`src/rtl/buscaminas_pkg.sv`:
```
// Shared board geometry, cell type, placement FSM states and LFSR taps
// for the minesweeper pipeline.
package buscaminas_pkg;

   localparam int unsigned FILAS       = 8;
   localparam int unsigned COLUMNAS    = 8;
   localparam int unsigned ANCHO_CELDA = 9;
   localparam int unsigned BIT_BOMBA   = 8;

   typedef logic [ANCHO_CELDA-1:0] celda_t;

   typedef enum logic [1:0] {
      IDLE,
      LIMPIAR,
      COLOCAR,
      FIN
   } estado_colocador_t;

   // Feedback taps for x^8+x^6+x^5+x^4+1 on a left-shifting register:
   // bits 7,5,4,3 are XORed into the new LSB.
   localparam logic [7:0] TAPS_LFSR = 8'hB8;

   // Clamp a requested bomb count into 1..maximo.
   function automatic logic [5:0] limitar_bombas(input logic [5:0] pedido,
                                                 input logic [5:0] maximo);
      logic [5:0] r;
      r = pedido;
      if (pedido == 6'd0)
         r = 6'd1;
      else if (pedido > maximo)
         r = maximo;
      return r;
   endfunction

endpackage

```
`src/rtl/lfsr_buscaminas.sv`:
```
// Free-running 8-bit Fibonacci LFSR (period 255) used to pick candidate cells.
module lfsr_buscaminas
   import buscaminas_pkg::*;
#(
   parameter logic [7:0] SEMILLA = 8'hA5
)
(
   input  logic       clk,
   input  logic       reset,
   output logic [7:0] valor
);

   // Shift left every cycle, feeding back the XOR of the tapped bits.
   always_ff @(posedge clk or negedge reset) begin
      if (!reset)
         valor <= SEMILLA;
      else
         valor <= {valor[6:0], ^(valor & TAPS_LFSR)};
   end

endmodule

```
`src/rtl/colocador_bombas.sv`:
```
// Bomb placement stage: on start, clears the 8x8 board and drops a clamped
// number of distinct bombs at LFSR-chosen cells, one candidate per clock.
module colocador_bombas
   import buscaminas_pkg::*;
#(
   parameter int unsigned MAX_BOMBAS = 40,
   parameter logic [7:0]  SEMILLA    = 8'hA5
)
(
   input  logic                                clk,
   input  logic                                reset,
   input  logic                                start,
   input  logic [5:0]                          num_bombas,
   output celda_t [FILAS-1:0][COLUMNAS-1:0]    matriz,
   output logic                                busy,
   output logic                                done,
   output logic [5:0]                          bombas_colocadas
);

   localparam logic [5:0] MAX_B = 6'(MAX_BOMBAS);

   estado_colocador_t estado;
   logic [7:0]        lfsr;
   logic [5:0]        objetivo;
   logic [5:0]        objetivo_sig;
   logic [2:0]        fila_cand;
   logic [2:0]        col_cand;
   logic              lfsr_unused;

   lfsr_buscaminas #(
      .SEMILLA (SEMILLA)
   ) u_lfsr (
      .clk   (clk),
      .reset (reset),
      .valor (lfsr)
   );

   // Candidate cell from the low six LFSR bits, and the clamped target.
   always_comb begin
      fila_cand    = lfsr[5:3];
      col_cand     = lfsr[2:0];
      objetivo_sig = limitar_bombas(num_bombas, MAX_B);
   end

   assign lfsr_unused = ^lfsr[7:6];

   // Placement FSM with registered board, counter, busy and done.
   always_ff @(posedge clk or negedge reset) begin
      if (!reset) begin
         estado           <= IDLE;
         matriz           <= '0;
         busy             <= 1'b0;
         done             <= 1'b0;
         bombas_colocadas <= '0;
         objetivo         <= '0;
      end else begin
         case (estado)
            IDLE: begin
               done <= 1'b0;
               if (start) begin
                  objetivo <= objetivo_sig;
                  busy     <= 1'b1;
                  estado   <= LIMPIAR;
               end
            end
            LIMPIAR: begin
               matriz           <= '0;
               bombas_colocadas <= '0;
               estado           <= COLOCAR;
            end
            COLOCAR: begin
               // Occupied candidates are simply skipped; the LFSR moves on.
               if (!matriz[fila_cand][col_cand][BIT_BOMBA]) begin
                  matriz[fila_cand][col_cand][BIT_BOMBA] <= 1'b1;
                  bombas_colocadas <= bombas_colocadas + 6'd1;
                  if (bombas_colocadas + 6'd1 == objetivo) begin
                     busy   <= 1'b0;
                     done   <= 1'b1;
                     estado <= FIN;
                  end
               end
            end
            FIN: begin
               done   <= 1'b0;
               estado <= IDLE;
            end
            default: begin
               estado <= IDLE;
            end
         endcase
      end
   end

endmodule

```
`config.mk`:
```
export PLATFORM = ihp-sg13g2
export DESIGN_NAME = colocador_bombas
export DESIGN_NICKNAME = d
export VERILOG_FILES = /design/src/rtl/buscaminas_pkg.sv /design/src/rtl/lfsr_buscaminas.sv /design/src/rtl/colocador_bombas.sv
export SDC_FILE = /design/constraint.sdc
export NUM_CORES = 1
export LEC_CHECK = 0
export BUFFER_PORTS_ARGS = -buffer_cell sg13g2_buf_2
export CORE_ASPECT_RATIO = 1.4
export CORE_UTILIZATION = 40
export DETAILED_ROUTE_END_ITERATION = 8
export PLACE_DENSITY = 0.79
export SLEW_MARGIN = 30
export SYNTH_ARGS = -nofsm -noshare
export SYNTH_HDL_FRONTEND = slang
export SYNTH_SLANG_ARGS = --single-unit
```
`constraint.sdc`:
```
create_clock -name clk -period 1.7 [get_ports clk]
set_input_delay 0.255 -clock clk [delete_from_list [all_inputs] [get_ports clk]]
set_output_delay 0.255 -clock clk [all_outputs]
set_load 0.02 [all_outputs]
```
=== Word level (Yosys, flattened, before mapping) ===
Cells that the tools add are included.

* Reduce and logical (&&, ||, !) cells: 14
* Bitwise logic cells: 1
* Mux-type cells: 25
* Magnitude comparators: 5
* Equality and inequality tests: 7
* Add/subtract/negate cells: 1

{| class="wikitable"
|+ Operator list
! kind !! count
|-
| $pmux 576 s2 || 1
|-
| $mux 576 || 1
|-
| $or 576x576->576 || 1
|-
| $bmux 72 s3 || 1
|-
| $demux 72 s3 || 1
|-
| $mux 72 || 2
|-
| $bmux 9 s3 || 1
|-
| $demux 9 s3 || 1
|-
| $mux 6 || 3
|-
| $mux 9 || 2
|-
| $pmux 6 s2 || 1
|-
| $lt 3x4->1 const B || 2
|-
| $pmux 2 s4 || 1
|-
| $reduce_xor 8->1 || 1
|-
| $add 6x1->6 const B || 1
|-
| $eq 6x6->1 || 1
|-
| $ge 3x1->1 const B || 2
|-
| $gt 6x6->1 const B || 1
|-
| $logic_not 6->1 || 1
|-
| $mux 2 || 3
|-
| $ne 2x2->1 const B || 3
|-
| $reduce_and 3->1 || 2
|-
| $reduce_bool 2->1 || 3
|-
| $mux 1 || 5
|-
| other kinds (8) || 12
|}

* Register bits after elaboration: 600
* Logic and storage cells: 123
* Output and inout bits: 584

=== Longest topological paths before layout ===
Gate-level depths: netlist of run 1.

* Depth in word-level cells: 9
* Gate-level depth with buffers: 12

=== Cells and area by module ===
Synthesis of run 1 repeated with hierarchy kept, for this count alone.

* Cell total of the unflattened synthesis: 1013
* Area, all modules: 12379.3 sq um

{| class="wikitable"
|+ Modules (own cells, without submodules)
! module !! times used !! area an instance (sq um) !! cells each !! seq. area each (sq um)
|-
| colocador_bombas || 1 || 11905.8 || 995 || 3919.1
|-
| lfsr_buscaminas || 1 || 473.6 || 18 || 391.9
|}

=== Worst setup path before layout of run 1 ===
No wires, ideal clock.

* Path kind: reg-to-reg
* Start: reg u_lfsr.valor[3]
* End: reg matriz[575] (netlist name)
* Buffers on the path: 4
* Slack: 232 ps
* Setup time: 131 ps
* Required time: 1569 ps
* Data arrival time: 1337 ps
* Period minus slack after synthesis: 1468 ps
* Cell stages (with the launch flop): 12
* Path through: dfrbpq_1 buf_16 buf_16 mux4_1 a21oi_1 nor2_1 nor4_2 nand4_1 buf_4 or2_1 buf_4 o21ai_1

* Word-level cells in the longest chain between the ends: 7
* Elaborated cells between the ends (all ways): 14
* Classes of those cells: 2 x order compare; 1 x eq/ne; 8 x mux; 1 x bitwise; 2 x reduce/logical

{| class="wikitable"
|+ Ends and longest elaborated chain
! element !! RTL line !! source
|-
| start, declared || lfsr_buscaminas.sv:10 || <nowiki>output logic [7:0] valor</nowiki>
|-
| start signal, assigned || lfsr_buscaminas.sv:18 || <nowiki>valor <= {valor[6:0], ^(valor & TAPS_LFSR)};</nowiki>
|-
| $lt 3x4->1 (not written as such) or $ge 3x1->1 (tied branches) || colocador_bombas.sv:74 || <nowiki>matriz[fila_cand][col_cand][BIT_BOMBA] <= 1'b1;</nowiki>
|-
| $logic_and 1x1->1 (not written as such) || colocador_bombas.sv:74 ||
|-
| $mux 72 (not written as such) || colocador_bombas.sv:74 ||
|-
| $demux 72 s3 || colocador_bombas.sv:74 ||
|-
| $or 576x576->576 (no source line) || - ||
|-
| $mux 576 || colocador_bombas.sv:73 || <nowiki>if (!matriz[fila_cand][col_cand][BIT_BOMBA]) begin</nowiki>
|-
| $pmux 576 s2 || colocador_bombas.sv:57 || <nowiki>case (estado)</nowiki>
|-
| end signal, assigned || colocador_bombas.sv:51 || <nowiki>matriz <= '0;</nowiki>
|-
| end signal, assigned || colocador_bombas.sv:67 || <nowiki>matriz <= '0;</nowiki>
|-
| end signal, assigned by index || colocador_bombas.sv:74 ||
|-
| end, declared || colocador_bombas.sv:14 || <nowiki>output celda_t [FILAS-1:0][COLUMNAS-1:0] matriz,</nowiki>
|}

Parallel ways exist; a longest one is shown, timed or not. The select of a mux whose other input is x is not followed.
A chain may end at the register's enable or synchronous reset.

=== Final worst setup path of run 1 ===
* Start: reg u_lfsr.valor[5]
* End: reg matriz[296] (netlist name)

The elaborated chain is that of the path after synthesis.

==> results of run 1 <==
-- registers in the layout, summed over array words and instances (netlist names) --
register          cells
matriz               64
u_lfsr.valor          8
bombas_colocadas      6
objetivo              6
estado                2
busy                  1
done                  1
-- area by class of cell --
type | instances | share of cell area [%]
Sequential cell | 88 | 31.4
Tie cell | 512 | 27.1
Inverter | 13 | 0.542
Timing Repair Buffer | 162 | 11.7
Multi-Input combinational cell | 325 | 23.5
Clock inverter | 8 | 0.317
Clock buffer | 17 | 5.46
-- worst min-delay path, cell delays in order --
cell and delay (ns):
buf_2 0.06, a22oi_1 0.06, inv_1 0.03
-- worst paths after layout --
path,start,to,slack [ns]
setup / recovery,u_lfsr.valor[5],matriz[296],0.004
hold / removal,num_bombas[1],objetivo[1],0.14
setup reg to reg,u_lfsr.valor[5],matriz[296],0.004
hold reg to reg,u_lfsr.valor[6],u_lfsr.valor[7],0.23
max in group asynchronous,reset,matriz[476],0.94
min in group asynchronous,reset,matriz[305],0.21
-- cell usage after synthesis (all sizes together), types with 2 or more instances --
cell type  number  area (um2)
xnor2           5        72.6
nor2           22         167
and3            2        25.4
a221oi          3        43.5
a21oi          20         181
or2             9        81.6
a22oi          11         119
nand2b          7        63.5
inv            13        74.4
a21o            2        25.4
nand2          91         660
nand4           5        54.4
mux2           14         254
nand3b          3        38.1
xor2            2        29.0
nor4            2        32.7
nor3            4        36.3
nand3          11        99.8
o21ai          81         735
mux4            6         229
dfrbpq         88        4310
and2            9        81.6
nor2b          13         122
buf           551        4250
or3             2        25.4
-- power by group through the flow --
stage / sequential [W] / clock, W / combinational [W]
floorplan: 0.00268 / 0 / 0.000671
global placement: 0.00268 / 0 / 0.000480
detailed placement: 0.00268 / 0 / 0.000481
CTS: 0.00266 / 0.00210 / 0.000481
global route: 0.00266 / 0.00218 / 0.000612
finish: 0.00266 / 0.00208 / 0.000571
-- logic make-up (layout without fill, tap and decap cells) --
kind of cell / after synthesis / in the layout
compound gates: 117 / 117
xor+xnor: 7 / 7
buf+inv: 564 / 200
flops: 88 / 88
mux: 20 / 20
other cells: 1 / 512
simple gates: 181 / 181
-- metal layers --
layer	wire [um]	vias up	global-route usage, %
Metal1	-	2459	-
Metal2	16600	2237	24.3
Metal3	15300	193	15.6
Metal4	1200	4	0.186
Metal5	24	-	0
-- cells in the final DEF (no fill, tap or decap), types with 5 or more instances in the layout --
master      n
tielo     512
nand4_1     5
nand2b_1    7
xnor2_1     5
mux4_1      6
buf_16     16
a21oi_1    16
buf_4      16
buf_8      10
or2_1       9
dfrbpq_1   86
nand2_1    91
nor2b_1    10
buf_2      91
nand3_1    11
o21ai_1    81
nor2_1     20
and2_1      9
mux2_1     14
inv_1      19
a22oi_1    11
buf_1      46
-- through the flow --
| step | worst slack [ns] | cells | hold slack [ns] | util [%] |
|---|---|---|---|---|
| detailed placement | -0.108 | 1092 | 0.222 | 43.9 |
| finish | 0.00429 | 1125 | 0.144 | 47.3 |
| floorplan | 0.232 | 1489 | 0.212 | - |
| CTS | 0.00348 | 1119 | 0.137 | 46.7 |
| global placement | 0.00812 | 1092 | 0.216 | 43.9 |
| global route | -0.136 | 1125 | 0.151 | 47.3 |
-- what timing repair did --
item | 4_1_cts | 5_1_grt
setup buffers | 2 | 6
resized for setup | 2 | 22
endpoints found under the setup margin | 64 | 72
pin swaps | 2 | 23
==> metrics.txt, run 1 <==
CP bufs+invs 3; hpwl dp 28.7 mm; run status finished, violations left; reg2reg path depth 11; Reg power frac 50.1%; cts bufs inserted 17; # port buffers 80; clk root buf buf_8; vias per inst 4.35; final instance area 13700 um2; critical setup path kind register to register; Starting Density between 40% and 50%; number of tapcells 0; Startpoint Class register; Multi-input gate area about 3200 um2; die area 43000 um2; Setup-failing EPs final 0; # nets final roughly 1100; Syn-to-layout area delta 15.9%; Final min period 1.70 ns; max-fanout violation count 1; clock power share ~40%; switching pwr ~0.0012 W; unrepaired setup endpoints after global routing yes; Die W 180 um; hold crit path type primary input to register; largest stage delay on the critical path between 0.15 and 0.2 ns; critical path's top delay family compound AO/OA/AOI/OAI gates; post-synthesis xor/xnor area fraction less than 1%; Unique masters post-synth 35; initial antenna violation count 0; Compound-Gate Fraction of Synth Area approximately a tenth; Final ANT Viol Nets 0; mapped cell area 11800 um2; clock skew after layout 0.0103 ns; data arrival time of the worst path 1.85 ns; H-tree levels 4; Fin. Hold Viols 0; grt ovf 0; DR WL/cell about 30 um; Cell Rows 53; Post-Syn Instances approximately 980; CP Depth 11; post-synthesis simple-gate area fraction 12.7%; FMAX 0.590 GHz; crit-path cells buf_4, mux2_1, mux2_1, a22oi_1, a21oi_1, a21oi_1, nand4_1, buf_2, or2_1, buf_4, o21ai_1; failing checks max-fanout violations; Crit-path slowest cell dfrbpq_2; Pint 0.00409 W; critical path peak fanout 7; DRT Pass-1 Iters 5; Worst Path Required around 1.9 ns; Pwr Total 0.00530 W; DRC Markers 0; Final Max Slew Viols 0; post-synthesis sequential area ratio 36.4%; placer congestion estimate between 0.7 and 0.8; total wire length 33.1 mm; VDD IR-drop max around 3.6 mV; period utilization 99.7%; Slew @ Worst Pin 0.435 ns; Sw Share between 20% and 30%; hold_buf cts 0; CTS tree built; hold path depth 3; antenna cells 0; setup TNS 0 ns; CTS clock-pin slew for the worst setup and hold paths 0.03 ns; Worst Setup End Kind register; fill count 1638; Worst slew margin 82.7%; First DRT Iteration DRCs roughly 360; Top Ports 593; chip height 239 um; Post-Syn Area per Cell 12.1 um2; largest net degree at the start of global routing 17; Pleak 1040 nW; vias in the first global route 5160; main combinational cell family by area after synthesis buffers and inverters; ys flop type dfrbpq_1; Clock Latency Late Sink ~0.3 ns; Yosys reg bits 88; Combinational Power Share 10.8%; max cap viols 0; proportion of layout cells with a drive suffix above 1 a little over an eighth; Clock Tree Buf Depth 2; first-pass GRT wire length ~45 mm; Seq. cell area 4310 um2; via count 4893; Total Routing Usage GR 9.78%; placed standard-cell area 12800 um2; synth warn 1; multiplexer share of the synthesized area 4.08%; Clock Sinks 88; PD cells 387 nW/um2; core area 29000 um2
Power figures use the tool's default switching activity.
==> run 2, diff against run 1 <==
--- a/config.mk
+++ b/config.mk
@@ -7,9 +7,9 @@
 export LEC_CHECK = 0
 export BUFFER_PORTS_ARGS = -buffer_cell sg13g2_buf_2
 export CORE_ASPECT_RATIO = 1.4
-export CORE_UTILIZATION = 40
+export CORE_UTILIZATION = 43
 export DETAILED_ROUTE_END_ITERATION = 8
-export PLACE_DENSITY = 0.79
+export PLACE_DENSITY = 0.84
 export SLEW_MARGIN = 30
 export SYNTH_ARGS = -nofsm -noshare
 export SYNTH_HDL_FRONTEND = slang
==> run 2 against run 1 <==
The run ends with max-fanout violations, negative setup slack unresolved; via count is 4.0% higher; design area is 0.78% higher; final cell count is 1.2% higher; critical path type unchanged; largest cell class unchanged; largest power group unchanged.
==> metrics.txt, run 2 (synthesized netlist as in run 1, its figures left out) <==
Metal4 routed WL 1.74 mm; # port buffers 80; largest reg by FF count matriz; chip height 231 um; VDD IR-drop max 4.00 mV; Total Routing Usage GR between 10% and 20%; hold crit path type primary input to register; unrepaired setup endpoints after global routing yes; hold_buf cts 0; PnR worst setup slack -0.0658 ns; Top Registers matriz (64), u_lfsr.valor (8); Cell Rows 51; H-tree levels 4; via count approximately 5000; commonest cells after routing, fill and taps aside tielo, buf_2, nand2_1, dfrbpq_1, o21ai_1; max-fanout violation count 1; Slew @ Worst Pin 0.400 ns; DR WL/cell 29.3 um; Clock Tree Buf Depth 2; max cap viols 0; Clock Latency Late Sink 0.29 ns; final core occ 51.4%; Die W ~180 um; DRC Markers 0; run status finished, violations left; Syn-to-layout area delta 16.8%; number of tapcells 0; Final ANT Viol Nets 0; Fin. Hold Viols 0; critical path peak fanout 8; # nets final 1142; DRT Pass-1 Iters 4; vias in the first global route 5153; final instance area 13800 um2; die area 40500 um2; grt ovf 0; largest net degree at the start of global routing 17; DP Cell Count between 1000 and 1500; proportion of layout cells with a drive suffix above 1 about an eighth; Pleak 904 nW; Largest register FFs 64; worst hold margin 0.146 ns; First DRT Iteration DRCs 444; clock skew after layout 0.00714 ns; most common cell after layout, fill and taps aside tielo; antenna cells 0; CTS clock-pin slew for the worst setup and hold paths 0.03 ns; placed standard-cell area 12800 um2; first-pass GRT wire length 46.7 mm; setup TNS -0.780 ns; placer congestion estimate 0.716; PD cells between 300 and 400 nW/um2; data arrival time of the worst path between 1.5 and 2 ns; Top Ports 593; vias per inst approximately 4.5; total wire length 33.3 mm; hpwl dp 28.8 mm; cts bufs inserted 17; failing checks max-fanout violations, negative setup slack; CTS tree built; final instance count without filler cells 1139; initial antenna violation count 0; Worst Setup End Kind register; Starting Density 44.0%; Clock Sinks between 80 and 90; Setup-failing EPs final 40; clk root buf buf_8; DRT Metal2 WL ~17 mm; Final min period 1.77 ns; period utilization 104%; Startpoint Class register; critical setup path kind register to register; core area 26900 um2; Worst slew margin 84.0%; FMAX 0.566 GHz; WL Metal3 14.7 mm; Worst Path Required 1.86 ns; Final Max Slew Viols 0
## run 2: cell types whose count changed in the layout (fill, tap and decap cells not counted)
cell,before,now
nor2b_1,10,12
buf_1,46,58
buf_4,16,10
a21oi_1,16,17
buf_2,91,96
buf_8,10,13
a21oi_2,4,3
nor2b_2,3,1
nor2_2,2,3
nor2_1,20,19
## run 2: layout make-up
class | instances | area (um2)
multi-input combinational | 325 | 3210
tie | 512 | 3720
fill | 1472 | 13100
clock inverter | 8 | 43.5
sequential | 88 | 4310
inverter | 13 | 74.4
clock buffer | 17 | 749
timing repair buffer | 176 | 1720
## run 2: critical path, stage by stage, from the launching register on
cell	delay [ns]
dfrbpq_2	0.25
buf_8	0.11
buf_1	0.07
buf_2	0.11
nor2b_1	0.05
a21oi_1	0.07
mux4_1	0.17
o21ai_1	0.07
a21oi_2	0.10
nand4_1	0.14
buf_2	0.14
or2_1	0.16
buf_4	0.11
o21ai_1	0.09
## run 2: per-stage QoR
step,total power [W],setup WS [ns]
after floorplan,0.00335,0.232
after global placement,0.00316,-0.0484
after detailed placement,0.00316,-0.119
after CTS,0.00523,-0.0156
after global routing,0.00545,-0.161
final,0.00530,-0.0658
## run 2: worst paths after layout
kind,cells after the start,slack [ns],start,end
setup / recovery,13,-0.07,u_lfsr.valor[3],matriz[386]
hold / removal,3,0.15,num_bombas[2],objetivo[2]
setup reg to reg,13,-0.07,u_lfsr.valor[3],matriz[386]
hold reg to reg,1,0.22,u_lfsr.valor[6],u_lfsr.valor[7]
max in group asynchronous,3,0.99,reset,matriz[8]
min in group asynchronous,1,0.20,reset,bombas_colocadas[1]
## run 2: repair_timing
item,CTS,global route
endpoints found under the setup margin,66,71
pin swaps,5,13
resized for setup,11,21
endpoints found under the hold margin,0,0
setup buffers,6,8
## run 2: routing by layer
metal / up-vias / GRT usage (%) / share of wire, %
Metal5: - / 0 / 0.075
Metal4: 2 / 0.782 / 5.2
Metal3: 219 / 15.4 / 44
Metal2: 2373 / 27.5 / 51
Metal1: 2493 / - / -
## run 2: power by group
group / internal (W) / switching (W)
sequential: 0.00266 / 0
combinational: 0.0000119 / 0.000564
clock: 0.00142 / 0.000644
